[config.mk]
export PLATFORM = ihp-sg13g2
export DESIGN_NAME = ila_generator_ml_flat
export DESIGN_NICKNAME = d
export VERILOG_FILES = /design/src/rtl/ila_generator_ml_if.sv /design/src/rtl/ila_generator_ml.sv /design/src/flat_wrapper.sv
export SDC_FILE = /design/constraint.sdc
export NUM_CORES = 1
export LEC_CHECK = 0
export ABC_AREA = 1
export BUFFER_PORTS_ARGS = -buffer_cell sg13g2_buf_2
export CORE_MARGIN = 20
export CORE_UTILIZATION = 55
export CTS_BUF_LIST = sg13g2_buf_4
export DETAILED_ROUTE_END_ITERATION = 7
export GPL_TIMING_DRIVEN = 0
export PLACE_DENSITY = 0.75
export SLEW_MARGIN = 10
export SYNTH_ARGS = -nofsm -noshare
export SYNTH_HDL_FRONTEND = slang
export SYNTH_SLANG_ARGS = --single-unit
[constraint.sdc]
create_clock -name clk -period 6.3 [get_ports clk]
set_input_delay 1.26 -clock clk [delete_from_list [all_inputs] [get_ports clk]]
set_output_delay 1.26 -clock clk [all_outputs]
set_load 0.03 [all_outputs]
[src/rtl/ila_generator_ml_if.sv]
// Handshake and config bundle between the SYNC~/CGS controller
// and the JESD204B ILA generator.
interface ila_generator_ml_if #(
   parameter int LANES = 4
);
   logic                 i_seq_start;
   logic                 i_abort;
   logic [4:0]           i_no_frame_de_assertion;
   logic [7:0]           i_ila_mf;
   logic [7:0]           i_DID;
   logic [3:0]           i_BID;
   logic [4:0]           i_LID_base;
   logic                 i_SCR;
   logic [4:0]           i_L;
   logic [7:0]           i_M;
   logic [4:0]           i_N;
   logic [1:0]           i_CS;
   logic [4:0]           i_N_ap;
   logic [7:0]           i_F;
   logic [4:0]           i_K;
   logic [4:0]           i_S;
   logic                 i_HD;
   logic [4:0]           i_CF;
   logic [8*LANES-1:0]   o_data;
   logic [LANES-1:0]     o_k;
   logic                 o_busy;
   logic                 o_seq_end;
   logic                 o_cfg_err;

   modport master (
      output i_seq_start, i_abort, i_no_frame_de_assertion, i_ila_mf,
      output i_DID, i_BID, i_LID_base, i_SCR, i_L, i_M, i_N, i_CS,
      output i_N_ap, i_F, i_K, i_S, i_HD, i_CF,
      input  o_data, o_k, o_busy, o_seq_end, o_cfg_err
   );

   modport slave (
      input  i_seq_start, i_abort, i_no_frame_de_assertion, i_ila_mf,
      input  i_DID, i_BID, i_LID_base, i_SCR, i_L, i_M, i_N, i_CS,
      input  i_N_ap, i_F, i_K, i_S, i_HD, i_CF,
      output o_data, o_k, o_busy, o_seq_end, o_cfg_err
   );
endinterface

[src/rtl/ila_generator_ml.sv]
// JESD204B multi-lane ILA generator: /R/../A/ multiframes with /Q/ and
// link config in multiframe 1; K28.5 whenever no ILA is running.
module ila_generator_ml #(
   parameter int LANES = 4
) (
   input  logic clk,
   input  logic rst,
   ila_generator_ml_if.slave bus
);

   typedef enum logic {IDLE, GEN_ILA} state_t;

   state_t      state_q, state_d;
   logic [7:0]  oct_q, oct_d;
   logic [4:0]  frm_q, frm_d;
   logic [7:0]  mf_q, mf_d;
   logic [7:0]  r_q, r_d;
   logic        cfg_err_q, cfg_err_d;

   logic [7:0]  did_c, m_c, f_c, mfn_c;
   logic [3:0]  bid_c, adjcnt_c;
   logic [4:0]  lidb_c, l_c, n_c, nap_c, k_c, s_c, cf_c;
   logic [1:0]  cs_c;
   logic        scr_c, hd_c, adjdir_c, phadj_c;

   logic [5:0]  kd_in;
   logic [6:0]  dly;
   logic [13:0] fk_in;
   logic [3:0]  adjcnt_in;
   logic        adjdir_in, phadj_in;
   logic        start_ok, cfg_ok;

   logic        last_oct, last_frm, seq_end;
   logic [8:0]  fd_c;
   logic [12:0] p;
   logic [3:0]  c;
   logic        is_r, is_a, is_q, is_cfg;
   logic [7:0]  fchk_base;
   logic [4:0]  lid;
   logic [7:0]  oct;
   logic        kk;

   // Phase adjust: advance when the de-assertion frame is in the first half
   always_comb begin
      kd_in = {1'b0, bus.i_K} + 6'd1;
      dly = {1'b0, kd_in} - {2'b0, bus.i_no_frame_de_assertion};
      fk_in = ({6'b0, bus.i_F} + 14'd1) * {8'b0, kd_in};
      adjcnt_in = '0;
      adjdir_in = 1'b0;
      phadj_in = 1'b0;
      if (bus.i_no_frame_de_assertion != 5'd0) begin
         phadj_in = 1'b1;
         if ({2'b0, bus.i_no_frame_de_assertion} <= dly) begin
            adjcnt_in = (bus.i_no_frame_de_assertion > 5'd15) ?
                        4'd15 : bus.i_no_frame_de_assertion[3:0];
         end else begin
            adjdir_in = 1'b1;
            adjcnt_in = (dly > 7'd15) ? 4'd15 : dly[3:0];
         end
      end
   end

   assign start_ok = bus.i_seq_start && !bus.i_abort;
   assign cfg_ok   = fk_in >= 14'd17;

   assign last_oct = oct_q == f_c;
   assign last_frm = frm_q == k_c;
   assign seq_end  = (state_q == GEN_ILA) && last_oct && last_frm
                     && (mf_q == mfn_c);

   always_ff @(posedge clk or posedge rst) begin
      if (rst) begin
         state_q   <= IDLE;
         oct_q     <= '0;
         frm_q     <= '0;
         mf_q      <= '0;
         r_q       <= '0;
         cfg_err_q <= 1'b0;
         did_c     <= '0;
         bid_c     <= '0;
         lidb_c    <= '0;
         scr_c     <= 1'b0;
         l_c       <= '0;
         m_c       <= '0;
         n_c       <= '0;
         cs_c      <= '0;
         nap_c     <= '0;
         f_c       <= '0;
         k_c       <= '0;
         s_c       <= '0;
         hd_c      <= 1'b0;
         cf_c      <= '0;
         mfn_c     <= '0;
         adjcnt_c  <= '0;
         adjdir_c  <= 1'b0;
         phadj_c   <= 1'b0;
      end else begin
         state_q   <= state_d;
         oct_q     <= oct_d;
         frm_q     <= frm_d;
         mf_q      <= mf_d;
         r_q       <= r_d;
         cfg_err_q <= cfg_err_d;
         if (state_q == IDLE && start_ok && cfg_ok) begin
            did_c    <= bus.i_DID;
            bid_c    <= bus.i_BID;
            lidb_c   <= bus.i_LID_base;
            scr_c    <= bus.i_SCR;
            l_c      <= bus.i_L;
            m_c      <= bus.i_M;
            n_c      <= bus.i_N;
            cs_c     <= bus.i_CS;
            nap_c    <= bus.i_N_ap;
            f_c      <= bus.i_F;
            k_c      <= bus.i_K;
            s_c      <= bus.i_S;
            hd_c     <= bus.i_HD;
            cf_c     <= bus.i_CF;
            mfn_c    <= bus.i_ila_mf;
            adjcnt_c <= adjcnt_in;
            adjdir_c <= adjdir_in;
            phadj_c  <= phadj_in;
         end
      end
   end

   always_comb begin
      state_d   = state_q;
      oct_d     = oct_q;
      frm_d     = frm_q;
      mf_d      = mf_q;
      r_d       = r_q;
      cfg_err_d = cfg_err_q;
      unique case (state_q)
         IDLE: begin
            if (start_ok) begin
               if (cfg_ok) begin
                  state_d   = GEN_ILA;
                  cfg_err_d = 1'b0;
               end else begin
                  cfg_err_d = 1'b1;
               end
            end
         end
         GEN_ILA: begin
            if (bus.i_abort || seq_end) begin
               state_d = IDLE;
               oct_d   = '0;
               frm_d   = '0;
               mf_d    = '0;
               r_d     = '0;
            end else begin
               r_d = r_q + 8'd1;
               if (last_oct) begin
                  oct_d = '0;
                  if (last_frm) begin
                     frm_d = '0;
                     mf_d  = mf_q + 8'd1;
                  end else begin
                     frm_d = frm_q + 5'd1;
                  end
               end else begin
                  oct_d = oct_q + 8'd1;
               end
            end
         end
      endcase
   end

   assign fd_c   = {1'b0, f_c} + 9'd1;
   assign p      = {8'b0, frm_q} * {4'b0, fd_c} + {5'b0, oct_q};
   assign c      = p[3:0] - 4'd2;
   assign is_r   = (oct_q == 8'd0) && (frm_q == 5'd0);
   assign is_a   = last_oct && last_frm;
   assign is_q   = (mf_q == 8'd1) && (p == 13'd1);
   assign is_cfg = (mf_q == 8'd1) && (p >= 13'd2) && (p <= 13'd15);

   // FCHK minus the lane-specific LID term; SUBCLASSV and JESDV are both 1
   assign fchk_base = did_c + {4'b0, bid_c} + {4'b0, adjcnt_c}
                    + {7'b0, phadj_c} + {7'b0, adjdir_c} + {3'b0, l_c}
                    + {7'b0, scr_c} + f_c + {3'b0, k_c} + m_c
                    + {3'b0, n_c} + {6'b0, cs_c} + {3'b0, nap_c}
                    + {3'b0, s_c} + {3'b0, cf_c} + {7'b0, hd_c} + 8'd2;

   function automatic logic [7:0] cfg_octet(input logic [3:0] ci,
                                            input logic [4:0] li);
      logic [7:0] v;
      v = 8'h00;
      unique case (ci)
         4'd0:    v = did_c;
         4'd1:    v = {adjcnt_c, bid_c};
         4'd2:    v = {1'b0, adjdir_c, phadj_c, li};
         4'd3:    v = {scr_c, 2'b00, l_c};
         4'd4:    v = f_c;
         4'd5:    v = {3'b000, k_c};
         4'd6:    v = m_c;
         4'd7:    v = {cs_c, 1'b0, n_c};
         4'd8:    v = {3'd1, nap_c};
         4'd9:    v = {3'd1, s_c};
         4'd10:   v = {hd_c, 2'b00, cf_c};
         4'd13:   v = fchk_base + {3'b0, li};
         default: v = 8'h00;
      endcase
      return v;
   endfunction

   always_comb begin
      bus.o_data = '0;
      bus.o_k    = '0;
      lid = '0;
      oct = 8'hBC;
      kk  = 1'b1;
      for (int i = 0; i < LANES; i++) begin
         lid = lidb_c + 5'(i);
         oct = 8'hBC;
         kk  = 1'b1;
         if (state_q == GEN_ILA) begin
            unique case (1'b1)
               is_r:    oct = 8'h1C;
               is_a:    oct = 8'h7C;
               is_q:    oct = 8'h9C;
               is_cfg: begin
                  oct = cfg_octet(c, lid);
                  kk  = 1'b0;
               end
               default: begin
                  oct = r_q;
                  kk  = 1'b0;
               end
            endcase
         end
         bus.o_data[8*i +: 8] = oct;
         bus.o_k[i] = kk;
      end
   end

   assign bus.o_busy    = state_q == GEN_ILA;
   assign bus.o_seq_end = seq_end;
   assign bus.o_cfg_err = cfg_err_q;

endmodule

[src/flat_wrapper.sv]
// flat-port wrapper written by rule: the top's interface ports become plain ports
module ila_generator_ml_flat 
#(
   parameter int LANES = 4
)
  (clk, rst, bus_i_seq_start, bus_i_abort, bus_i_no_frame_de_assertion, bus_i_ila_mf, bus_i_DID, bus_i_BID, bus_i_LID_base, bus_i_SCR, bus_i_L, bus_i_M, bus_i_N, bus_i_CS, bus_i_N_ap, bus_i_F, bus_i_K, bus_i_S, bus_i_HD, bus_i_CF, bus_o_data, bus_o_k, bus_o_busy, bus_o_seq_end, bus_o_cfg_err);
  ila_generator_ml_if #(.LANES(LANES)) bus_i ();
  input  logic clk;
  input  logic rst;
  input wire logic [$bits(bus_i.i_seq_start)-1:0] bus_i_seq_start;
  input wire logic [$bits(bus_i.i_abort)-1:0] bus_i_abort;
  input wire logic [$bits(bus_i.i_no_frame_de_assertion)-1:0] bus_i_no_frame_de_assertion;
  input wire logic [$bits(bus_i.i_ila_mf)-1:0] bus_i_ila_mf;
  input wire logic [$bits(bus_i.i_DID)-1:0] bus_i_DID;
  input wire logic [$bits(bus_i.i_BID)-1:0] bus_i_BID;
  input wire logic [$bits(bus_i.i_LID_base)-1:0] bus_i_LID_base;
  input wire logic [$bits(bus_i.i_SCR)-1:0] bus_i_SCR;
  input wire logic [$bits(bus_i.i_L)-1:0] bus_i_L;
  input wire logic [$bits(bus_i.i_M)-1:0] bus_i_M;
  input wire logic [$bits(bus_i.i_N)-1:0] bus_i_N;
  input wire logic [$bits(bus_i.i_CS)-1:0] bus_i_CS;
  input wire logic [$bits(bus_i.i_N_ap)-1:0] bus_i_N_ap;
  input wire logic [$bits(bus_i.i_F)-1:0] bus_i_F;
  input wire logic [$bits(bus_i.i_K)-1:0] bus_i_K;
  input wire logic [$bits(bus_i.i_S)-1:0] bus_i_S;
  input wire logic [$bits(bus_i.i_HD)-1:0] bus_i_HD;
  input wire logic [$bits(bus_i.i_CF)-1:0] bus_i_CF;
  output wire logic [$bits(bus_i.o_data)-1:0] bus_o_data;
  output wire logic [$bits(bus_i.o_k)-1:0] bus_o_k;
  output wire logic [$bits(bus_i.o_busy)-1:0] bus_o_busy;
  output wire logic [$bits(bus_i.o_seq_end)-1:0] bus_o_seq_end;
  output wire logic [$bits(bus_i.o_cfg_err)-1:0] bus_o_cfg_err;
  assign bus_i.i_seq_start = bus_i_seq_start;
  assign bus_i.i_abort = bus_i_abort;
  assign bus_i.i_no_frame_de_assertion = bus_i_no_frame_de_assertion;
  assign bus_i.i_ila_mf = bus_i_ila_mf;
  assign bus_i.i_DID = bus_i_DID;
  assign bus_i.i_BID = bus_i_BID;
  assign bus_i.i_LID_base = bus_i_LID_base;
  assign bus_i.i_SCR = bus_i_SCR;
  assign bus_i.i_L = bus_i_L;
  assign bus_i.i_M = bus_i_M;
  assign bus_i.i_N = bus_i_N;
  assign bus_i.i_CS = bus_i_CS;
  assign bus_i.i_N_ap = bus_i_N_ap;
  assign bus_i.i_F = bus_i_F;
  assign bus_i.i_K = bus_i_K;
  assign bus_i.i_S = bus_i_S;
  assign bus_i.i_HD = bus_i_HD;
  assign bus_i.i_CF = bus_i_CF;
  assign bus_o_data = bus_i.o_data;
  assign bus_o_k = bus_i.o_k;
  assign bus_o_busy = bus_i.o_busy;
  assign bus_o_seq_end = bus_i.o_seq_end;
  assign bus_o_cfg_err = bus_i.o_cfg_err;
  ila_generator_ml #(.LANES(LANES)) u_core (.clk(clk), .rst(rst), .bus(bus_i));
endmodule
# Yosys cells after proc, flatten, opt, wreduce, memory -nomap -nowiden
# Index checks and enable logic that the tools add are counted.
# W data, S select, Z words.
[classes] multipliers=2 reduce_logical=23 n_mux=35 n_bitwise=1 addsub=33 magnitude_cmp=6 n_eq_ne=16
[ops] op="$pmux W8 S12" count=4
[ops] op="$pmux W8 S4" count=4
[ops] op="$add A8 B5 Y8" count=10
[ops] op="$mux W8" count=10
[ops] op="$add A8 B1 Y8" count=4
[ops] op="$add A8 B1 Y8 const B" count=3
[ops] op="$add A8 B1 Y9 const B" count=2
[ops] op="$add A8 B4 Y8" count=2
[ops] op="$add A8 B8 Y8" count=2
[ops] op="$eq A4 B3 Y1 const B" count=4
[ops] op="$eq A4 B4 Y1 const B" count=4
[ops] op="$eq A8 B8 Y1" count=2
[ops] op="$mux W4" count=4
[ops] op="$mux W5" count=3
[ops] op="$ge A14 B5 Y1 const B" count=1
[ops] op="$mul A14 B6 Y14" count=1
[ops] op="$add A13 B8 Y13" count=1
[ops] op="$eq A13 B1 Y1 const B" count=1
[ops] op="$ge A13 B2 Y1 const B" count=1
[ops] op="$le A13 B4 Y1 const B" count=1
[ops] op="$mul A5 B9 Y13" count=1
[ops] op="$logic_and A1 B1 Y1" count=11
[ops] op="$add A5 B1 Y5 const B" count=2
[ops] op="$add A5 B2 Y5 const B" count=2
[ops] op="25 further kinds" count=36
[totals] output_inout_bits=39 register_bits=112

# Depth between registers and ports, before layout
# Gate-level depths: netlist (run 1).
[logic_depth] depth_word=20 mapped_depth=42 depth_no_buf=41

# Least setup slack after synthesis (run 1)
# Ideal clock, no wire load.
[synth_path] path_kind="flip-flop to output port" startpoint="register u_core.f_c[2]" endpoint="output bus_o_data[24]" path_slack_ns=2.028 arrival_ns=3.012 stages_incl_launch_ff=35 cell_sequence="dfrbpq_1 buf_8 nand3_1 buf_4 nor2_2 nand3_1 nor2_1 inv_2 nor2_2 inv_2 nand2_1 inv_2 nand2_1 nand2_1 o21ai_1 xor2_1 xnor2_1 xnor2_1 xnor2_1 xor2_1 nand2_1 nand2_1 nand2_1 nand2_1 nand2_1 nand2_2 o21ai_1 a21oi_1 nand2_1 buf_4 inv_2 buf_4 nand2_1 a21oi_1 buf_1"
[synth_via] elab_chain_len=8
[synth_rtl] item="from (decl)" line_no="ila_generator_ml.sv:20" rtl="logic [7:0] did_c, m_c, f_c, mfn_c;"
[synth_rtl] item="from (signal assigned)" line_no="ila_generator_ml.sv:114" rtl="f_c <= bus.i_F;"
[synth_rtl] item="$add A8 B1 Y9" line_no="ila_generator_ml.sv:170" rtl="assign fd_c = {1'b0, f_c} + 9'd1;"
[synth_rtl] item="$mul A5 B9 Y13" line_no="ila_generator_ml.sv:171" rtl="assign p = {8'b0, frm_q} * {4'b0, fd_c} + {5'b0, oct_q};"
[synth_rtl] item="$add A13 B8 Y13" line_no="ila_generator_ml.sv:171"
[synth_rtl] item="$sub A4 B2 Y4 or $ge A13 B2 Y1 (tied branches)" line_no="ila_generator_ml.sv:172, ila_generator_ml.sv:176"
[synth_rtl] item="$eq A4 B4 Y1, or another cell as far along" line_no="ila_generator_ml.sv:189" rtl="unique case (ci)"
[synth_rtl] item="$pmux W8 S12 or $logic_and A1 B1 Y1 (tied branches)" line_no="ila_generator_ml.sv:189, ila_generator_ml.sv:176"
[synth_rtl] item="$pmux W8 S4 *" line_no="ila_generator_ml.sv:218" rtl="unique case (1'b1)"
[synth_rtl] item="$mux W8 *" line_no="ila_generator_ml.sv:217" rtl="if (state_q == GEN_ILA) begin"
[synth_rtl] item="to (decl)" line_no="flat_wrapper.sv:28" rtl="output wire logic [$bits(bus_i.o_data)-1:0] bus_o_data;"
# Every way passes the cells marked *; elsewhere a longest branch is shown, timed or not.

# Worst setup path in the final report (run 1)
[layout_path] startpoint="register u_core.f_c[0]" endpoint="output bus_o_data[24]"
[layout_via] elab_chain_len=14
[layout_rtl] item="$add A8 B8 Y8" line_no="ila_generator_ml.sv:181" rtl="+ {7'b0, scr_c} + f_c + {3'b0, k_c} + m_c"
[layout_rtl] item="$add A8 B5 Y8" line_no="ila_generator_ml.sv:181"
[layout_rtl] item="$add A8 B8 Y8" line_no="ila_generator_ml.sv:181"
[layout_rtl] item="$add A8 B5 Y8" line_no="ila_generator_ml.sv:182" rtl="+ {3'b0, n_c} + {6'b0, cs_c} + {3'b0, nap_c}"
[layout_rtl] item="$add A8 B2 Y8" line_no="ila_generator_ml.sv:182"
[layout_rtl] item="$add A8 B5 Y8" line_no="ila_generator_ml.sv:182"
[layout_rtl] item="$add A8 B5 Y8 (2 in series)" line_no="ila_generator_ml.sv:183" rtl="+ {3'b0, s_c} + {3'b0, cf_c} + {7'b0, hd_c} + 8'd2;"
[layout_rtl] item="$add A8 B1 Y8" line_no="ila_generator_ml.sv:183"
[layout_rtl] item="$add A8 B2 Y8" line_no="ila_generator_ml.sv:183"
[layout_rtl] item="$add A8 B5 Y8" line_no="ila_generator_ml.sv:201" rtl="4'd13: v = fchk_base + {3'b0, li};"
[layout_rtl] item="$pmux W8 S12" line_no="ila_generator_ml.sv:189"
[layout_rtl] item="$pmux W8 S4 *" line_no="ila_generator_ml.sv:218"
[layout_rtl] item="$mux W8 *" line_no="ila_generator_ml.sv:217"
# Marked as above.

==> results.toml, run 1 <==
[hold_path]
hp-class = "flop to flop"
holdCritStartpoint = "u_core.bus.o_cfg_err"
whs_path_depth = 2
min_to = "u_core.bus.o_cfg_err"

[logic_synthesis]
synth_comb_area_leader = "simple AND/OR/NAND/NOR gates"
synth_compound_area_share_pct = 13.9
synthSimpleGateAreaFrac_pct = 34.8
syn_nets = 2025
yosys.area_share.xor_xnor_pct = 14.0
ys_dominant_reg_cell = "dfrbpq_1"
ys_warn_count = 1
yosysTopAreaCell = "dfrbpq_1"
synth_cell_type_count = 34
synth_area_um2 = 21900
postSynthAreaPerCell_um2 = 11.3
synth_top_area_share_pct = 25.1
synthesis.instances = 1941
synthMuxAreaShare_pct = 1.58
ys_top_cells_by_count = "nand2_1 (377), inv_1 (233), nor2_1 (217)"
synthTopCellsByArea = "dfrbpq_1 (25%), nand2_1 (13%), xnor2_1 (8.2%), nor2_1 (7.2%), a21oi_1 (6.0%)"
ys_ff_latch = 112
synth.most_common_cell = "nand2_1"
yosysSeqAreaShare_pct = 25.1

[sta]
rsz0062_at_grt = "false"
fin_hold_ws_ns = 0.307
drv_fanout = 1
drv_slew = 0
clock_skew_ns = 0.0246
final.min_clock_period_ns = 5.52
max_freq_mhz = 181
hold_violations = 0
worstMarginPinSlew_ns = 0.586
tns_ns = 0
setup_viol = 0
finalCritPeriodShare_pct = 87.6
relSlewSlack_pct = 76.6

[floorplanning]
fp-row-count = 52
die_h_um = 239
ioPinCount = 123
die_area_um2 = 57400
n_tap_cell = 0
die_w_um = 239
initial_core_util_pct = 55.9
coreArea_um2 = 39200

[setup_path]
arrival_ns = 4.26
timing.reg2reg.setup_slack_ns = 3.58
cp.required_ns = 5.04
critPathLaunchType = "flop"
slowest_stage = "buf_1"
rr_worst_depth = 15
path_common_cell = "nand2_1"
rr_endpoint = "u_core.mf_q[7]"
cp_top_family = "buffers and inverters"
crit_type = "flop to primary output"
worstPathMaxFanout = 8
r2r_start = "u_core.frm_q[2]"
cp_slowest_stage_delay_ns = 0.22
cp-end-kind = "primary output"
critPathBufInv = 10

[detailed_routing]
ant_nets = 0
viasPerCell = 6.05
vias = 12891
dr.pass1.iters = 5
wire_per_inst_um = 25.1
drt-initial-drc-count = 746
routed_wirelength_um = 53500
route.detailed.drc = 0

[clock_tree]
cts_resized = 0
ctsHoldBuffers = 0
cts_buffer_depth = 2
clkTransAtPathRegs_ns = 0.05
postCtsSetupBuffers = 0
cts_sinks = 112
clock-root-buffer = "buf_4"
cts_made_buffers = 17
cts_max_level = 4
cts_tree = "built"
clk_latency_ns = 0.33

[place]
portBuffers = 115
dp_hpwl_um = 45800
dpl-instance-area_um2 = 23300
place.gp.congestion = 0.537

[final_layout]
num-fill-cells = 2280
area_growth_pct = 7.78
drive_gt1_share_pct = 11.2
final_util_pct = 60.3
final_area_um2 = 23600
diodes = 0
layout.nets = 2216

[global_routing]
grt_antenna_before_repair = 0
grt_pass1_vias = 12402
grt_max_degree = 17
gr-usage-all-layers_pct = 12.3
overflow = 0
grt_pass1_wl_um = 82500

[run_status]
violations = "fanout limit"
status = "complete, but fails checks"

[run]
cap_violations = 0
[metrics by stage]
stage / std cells / worst slack [ns]
after floorplan: 1941 / 2.03
after global placement: 2056 / 1.79
after detailed placement: 2113 / 1.19
after CTS: 2130 / 0.818
after global routing: 2130 / 0.347
final: 2130 / 0.783
[state kept, by name (all words and copies together) (netlist names), 8 cells and up]
signal	flops
u_core.mfn_c	8
u_core.r_q	8
u_core.mf_q	8
u_core.f_c	8
u_core.did_c	8
u_core.oct_q	8
u_core.m_c	8
[logic make-up (layout without fill, tap and decap cells)]
kind of cell / after synthesis / in the layout
flip-flops: 112 / 112
buffers and inverters: 354 / 543
AND/OR/NAND/NOR: 938 / 938
XOR/XNOR: 211 / 211
multiplexers: 19 / 19
AO/OA/AOI/OAI: 307 / 307
[layer usage]
layer	GRT usage [%]	vias to the layer above	wire length, µm
Metal1	-	6601	-
Metal2	29.7	5822	26100
Metal3	19.8	460	24000
Metal4	0.763	8	3390
Metal5	0	-	83
[placed cells by master (no fill, tap or decap), types with 7 or more instances in the layout]
cell      synthesis  routed
inv_2             8       8
nand3_1         105     105
nand2_2          46      46
nand2_1         377     377
nor3_1           32      32
nand4_1          13      13
inv_1           233     233
nor2b_1          48      48
a21oi_2           7       7
xnor2_1         124     124
buf_2            23     138
a21o_1           15      15
o21ai_1          87      87
nand2b_1         45      45
a221oi_1         21      21
xor2_1           87      87
dfrbpq_1        112     112
buf_1            77     134
nor4_1           12      12
buf_4             6      23
a21oi_1         145     145
a22oi_1          32      32
nor2_1          217     217
and2_1           25      25
mux2_1           19      19
[worst max-delay path by stage]
stage | startpoint | end | slack [ns] | depth (start not counted)
4_1_cts | u_core.f_c[0] | bus_o_data[24] | 0.82 | 36
3_5_place_dp | u_core.f_c[0] | bus_o_data[14] | 1.19 | 35
2_1_floorplan | u_core.f_c[2] | bus_o_data[24] | 2.03 | 34
6_report | u_core.f_c[0] | bus_o_data[24] | 0.78 | 36
3_3_place_gp | u_core.f_c[2] | bus_o_data[25] | 1.79 | 27
5_1_grt | u_core.f_c[0] | bus_o_data[24] | 0.35 | 39
[layout make-up]
class / count / area, µm² / share of cell area [%]
plain buffers: 112 / 996 / 4.22
clock buffers: 17 / 247 / 1.05
inverters: 242 / 1340 / 5.67
multi-input cells: 1475 / 14100 / 59.6
flip-flops and latches: 112 / 5490 / 23.3
repair buffers: 172 / 1460 / 6.18
[worst min-delay path: cells and delay by family, from the launching register on]
| kind | cells | cell delay (ns) |
|---|---|---|
| flip-flops | 1 | 0.19 |
| AO/OA/AOI/OAI | 1 | 0.06 |
| buffers and inverters | 1 | 0.03 |
Power of run 1 is left out: the tool's default activity adds up to more than one toggle a clock period on the data nets, which glitch-free logic cannot reach.
==> run 2, diff against run 1 <==
--- a/config.mk
+++ b/config.mk
@@ -13,6 +13,7 @@
 export DETAILED_ROUTE_END_ITERATION = 7
 export GPL_TIMING_DRIVEN = 0
 export PLACE_DENSITY = 0.75
+export RECOVER_POWER = 25
 export SLEW_MARGIN = 10
 export SYNTH_ARGS = -nofsm -noshare
 export SYNTH_HDL_FRONTEND = slang
==> run 2 against run 1 <==
  * The flow still finishes with violations (fanout limit)
  * Worst hold slack is the same
  * Setup slack improved by 0.00057 ns
  * Via count is essentially flat
  * Clock-buffer cell count stayed put
  * Critical path type unchanged
  * Critical endpoint unchanged
==> results.toml, run 2 (synthesis results as in run 1) <==
[detailed_routing]
route.metal3.wl_um = 24000
route.detailed.drc = 0
wire_per_inst_um = 25.1
drt-metal2-wl_um = 26100
viasPerCell = 6.05
routed_wirelength_um = 53500
drt-initial-drc-count = 746
ant_nets = 0
dr.pass1.iters = 5
vias = 12888
routed-wl-metal4_um = 3400

[clock_tree]
cts_made_buffers = 17
cts_max_level = 4
clk_latency_ns = 0.33
clkTransAtPathRegs_ns = 0.05
cts_tree = "built"
cts_buffer_depth = 2
cts_resized = 0
cts_sinks = 112
postCtsSetupBuffers = 0
ctsHoldBuffers = 0
clock-root-buffer = "buf_4"

[sta]
drv_fanout = 1
final.min_clock_period_ns = 5.52
finalCritPeriodShare_pct = 87.6
tns_ns = 0
worstMarginPinSlew_ns = 0.586
max_freq_mhz = 181
hold_violations = 0
final.setup.worst_slack_ns = 0.783
clock_skew_ns = 0.0246
setup_viol = 0
drv_slew = 0
relSlewSlack_pct = 76.6
rsz0062_at_grt = "false"

[floorplanning]
initial_core_util_pct = 55.9
ioPinCount = 123
n_tap_cell = 0
coreArea_um2 = 39200
die_w_um = 239
die_h_um = 239
fp-row-count = 52
die_area_um2 = 57400

[place]
dpl-instance-area_um2 = 23300
place_ws_ns = 1.19
dp_hpwl_um = 45800
dp_cells = 2113
place.gp.congestion = 0.537
portBuffers = 115

[global_routing]
grt_max_degree = 17
gr-usage-all-layers_pct = 12.3
overflow = 0
grt_antenna_before_repair = 0
grt_pass1_wl_um = 82500
grt_pass1_vias = 12402

[final_layout]
final_area_um2 = 23600
layout_commonest_cell = "nand2_1"
area_growth_pct = 7.78
fin_cells = 2130
layout.nets = 2216
drive_gt1_share_pct = 11.1
diodes = 0
mostFrequentLayoutCells = "nand2_1 (377), inv_1 (233), nor2_1 (217)"

[run_status]
status = "complete, but fails checks"
violations = "fanout limit"

[hold_path]
hp-class = "flop to flop"

[setup_path]
cp.required_ns = 5.04
slowest_stage = "buf_1"
path_common_cell = "nand2_1"
arrival_ns = 4.26
timing.reg2reg.setup_slack_ns = 3.56
cp-end-kind = "primary output"
crit_type = "flop to primary output"
critPathLaunchType = "flop"
worstPathMaxFanout = 8
cp_slowest_stage_delay_ns = 0.22

[run]
cap_violations = 0
run 2: worst paths after layout:
kind                                      start                    to  cells after the start
min reg2reg                u_core.bus.o_cfg_err  u_core.bus.o_cfg_err                      2
max in group asynchronous                   rst         u_core.f_c[4]                      7
min in group asynchronous                   rst       u_core.adjdir_c                      4
min                        u_core.bus.o_cfg_err  u_core.bus.o_cfg_err                      2
max                               u_core.f_c[0]        bus_o_data[24]                     36
max reg2reg                     u_core.frm_q[2]        u_core.mf_q[7]                     15
run 2: worst max-delay path, delay by kind of cell (launching register included):
family / cells / cell delay, ns
compound gates: 4 / 0.39
flops: 1 / 0.21
xor+xnor: 6 / 0.90
simple gates: 16 / 1.14
buf+inv: 10 / 1.29
run 2: final cells by class:
class | instances | area (µm²)
Multi-Input combinational cell | 1475 | 14100
Clock buffer | 17 | 247
Sequential cell | 112 | 5490
Inverter | 242 | 1340
Fill cell | 2279 | 15600
Timing Repair Buffer | 172 | 1460
Buffer | 112 | 996
run 2: metrics by stage:
stage | utilization, % | hold WS [ns]
finish | 60.2 | 0.307
floorplan | - | 0.278
detailed placement | 59.6 | 0.296
global route | 60.2 | 0.335
CTS | 60.3 | 0.312
global placement | 58.6 | 0.289
run 2: layer usage:
metal	GRT usage, %	share of wire (%)	up-vias
Metal1	-	-	6601
Metal2	29.7	49	5817
Metal3	19.8	45	462
Metal4	0.763	6.4	8
Metal5	0	0.16	-
Power of run 2 is left out for the same reason.
==> run 3, diff against run 2 <==
--- a/config.mk
+++ b/config.mk
@@ -18,3 +18,4 @@
 export SYNTH_ARGS = -nofsm -noshare
 export SYNTH_HDL_FRONTEND = slang
 export SYNTH_SLANG_ARGS = --single-unit
+export TNS_END_PERCENT = 100
==> constraint.sdc (replaced) <==
create_clock -name clk -period 5.45 [get_ports clk]
set_input_delay 1.09 -clock clk [delete_from_list [all_inputs] [get_ports clk]]
set_output_delay 1.09 -clock clk [all_outputs]
set_load 0.03 [all_outputs]
==> run 3 against run 2 <==
  * The flow still finishes with violations (fanout limit)
  * Via count about the same
  * Setup slack got worse by 0.36 ns
  * Final cell count increased by 0.19%
  * Critical path depth decreased by 2
  * Worst hold slack about the same
  * Critical path type unchanged
==> results.toml, run 3 (synthesis results as in run 1) <==
[floorplanning]
fp-row-count = 52
n_tap_cell = 0
coreArea_um2 = 39200
die_h_um = 239
ioPinCount = 123
die_w_um = 239
die_area_um2 = 57400
initial_core_util_pct = 55.9

[hold_path]
holdCritStartpoint = "u_core.bus.o_cfg_err"
whs_path_depth = 2
min_to = "u_core.bus.o_cfg_err"
hp-class = "flop to flop"

[setup_path]
rr_endpoint = "u_core.mf_q[7]"
cp-end-kind = "primary output"
slowest_stage = "dfrbpq_1"
crit_type = "flop to primary output"
timing.reg2reg.setup_slack_ns = 2.72
critPathBufInv = 11
path_common_cell = "nand2_1"
rr_worst_depth = 15
r2r_start = "u_core.frm_q[2]"
worstPathMaxFanout = 8
cp.required_ns = 4.36
critPathLaunchType = "flop"
arrival_ns = 3.93
cp_top_family = "simple AND/OR/NAND/NOR gates"
cp_slowest_stage_delay_ns = 0.21

[global_routing]
grt_pass1_vias = 12402
overflow = 0
grt_pass1_wl_um = 82500
gr-usage-all-layers_pct = 12.3
grt_max_degree = 17
grt_antenna_before_repair = 0

[detailed_routing]
viasPerCell = 6.04
drt-initial-drc-count = 804
vias = 12884
routed_wirelength_um = 53600
route.detailed.drc = 0
wire_per_inst_um = 25.1
dr.pass1.iters = 5
ant_nets = 0

[sta]
worstMarginPinSlew_ns = 0.598
setup_viol = 0
drv_fanout = 1
hold_violations = 0
max_freq_mhz = 199
drv_slew = 0
relSlewSlack_pct = 76.1
final.setup.worst_slack_ns = 0.427
clock_skew_ns = 0.0214
final.min_clock_period_ns = 5.02
finalCritPeriodShare_pct = 92.2

[clock_tree]
cts_max_level = 4
clock-root-buffer = "buf_4"
cts_sinks = 112
cts_buffer_depth = 2
cts_tree = "built"
ctsHoldBuffers = 0
cts_made_buffers = 17
clk_latency_ns = 0.32
clkTransAtPathRegs_ns = 0.05

[run]
cap_violations = 0

[final_layout]
mostFrequentLayoutCells = "nand2_1 (376), inv_1 (233), nor2_1 (216)"
num-fill-cells = 2289
drive_gt1_share_pct = 11.4
area_growth_pct = 7.97
layout.nets = 2220
fin_cells = 2134
diodes = 0
layout_commonest_cell = "nand2_1"

[run_status]
status = "complete, but fails checks"
violations = "fanout limit"

[place]
place.gp.congestion = 0.537
place_ws_ns = 0.509
dp_cells = 2113
dp_hpwl_um = 45800
portBuffers = 115
[run 3: changes by cell type in the layout (fill, tap and decap cells not counted)]
cell	before	now
nor2_1	217	216
nand2_2	46	47
buf_2	137	141
nor2_2	6	7
nand2_1	377	376
[run 3: metal layers]
metal	GRT usage, %	up-vias	wire [µm]
Metal3	19.8	453	24000
Metal4	0.763	2	3630
Metal1	-	6611	-
Metal2	29.7	5818	25900
Metal5	0	-	12
[run 3: timing repair]
item / 4_1_cts / 5_1_grt
endpoints found under the setup margin: 0 / 18
endpoints found under the hold margin: 0 / 0
setup buffers: 0 / 4
gates resized for setup: 0 / 5
[run 3: area by class of cell]
cell class	instances	area (µm²)	area share (%)
timing repair buffer	176	1490	6.31
inverter	242	1340	5.66
sequential	112	5490	23.2
clock buffer	17	247	1.04
multi-input combinational	1475	14100	59.6
buffer	112	996	4.21
[run 3: through the flow]
step	area [µm²]	setup TNS [ns]	hold slack, ns	utilization (%)
final	23600	0	0.307	60.4
after global routing	23600	-0.00281	0.335	60.4
after CTS	23600	0	0.312	60.3
after detailed placement	23300	0	0.296	59.6
after global placement	22900	0	0.289	58.6
after floorplan	21900	0	0.278	-
[run 3: worst max-delay path by stage]
stage,start,endpoint,slack [ns],depth (start not counted)
2_1_floorplan,u_core.f_c[2],bus_o_data[24],1.35,34
3_3_place_gp,u_core.f_c[2],bus_o_data[25],1.11,27
3_5_place_dp,u_core.f_c[0],bus_o_data[14],0.51,35
4_1_cts,u_core.f_c[0],bus_o_data[24],0.14,36
5_1_grt,u_core.f_c[0],bus_o_data[24],-0.003,39
6_report,u_core.f_c[0],bus_o_data[24],0.43,34
[run 3: tightest hold or removal path, cell delays in order, from the launching register on]
cell and delay, ns:
dfrbpq_1 0.19, inv_1 0.03, a21oi_1 0.06
Power of run 3 is left out for the same reason.
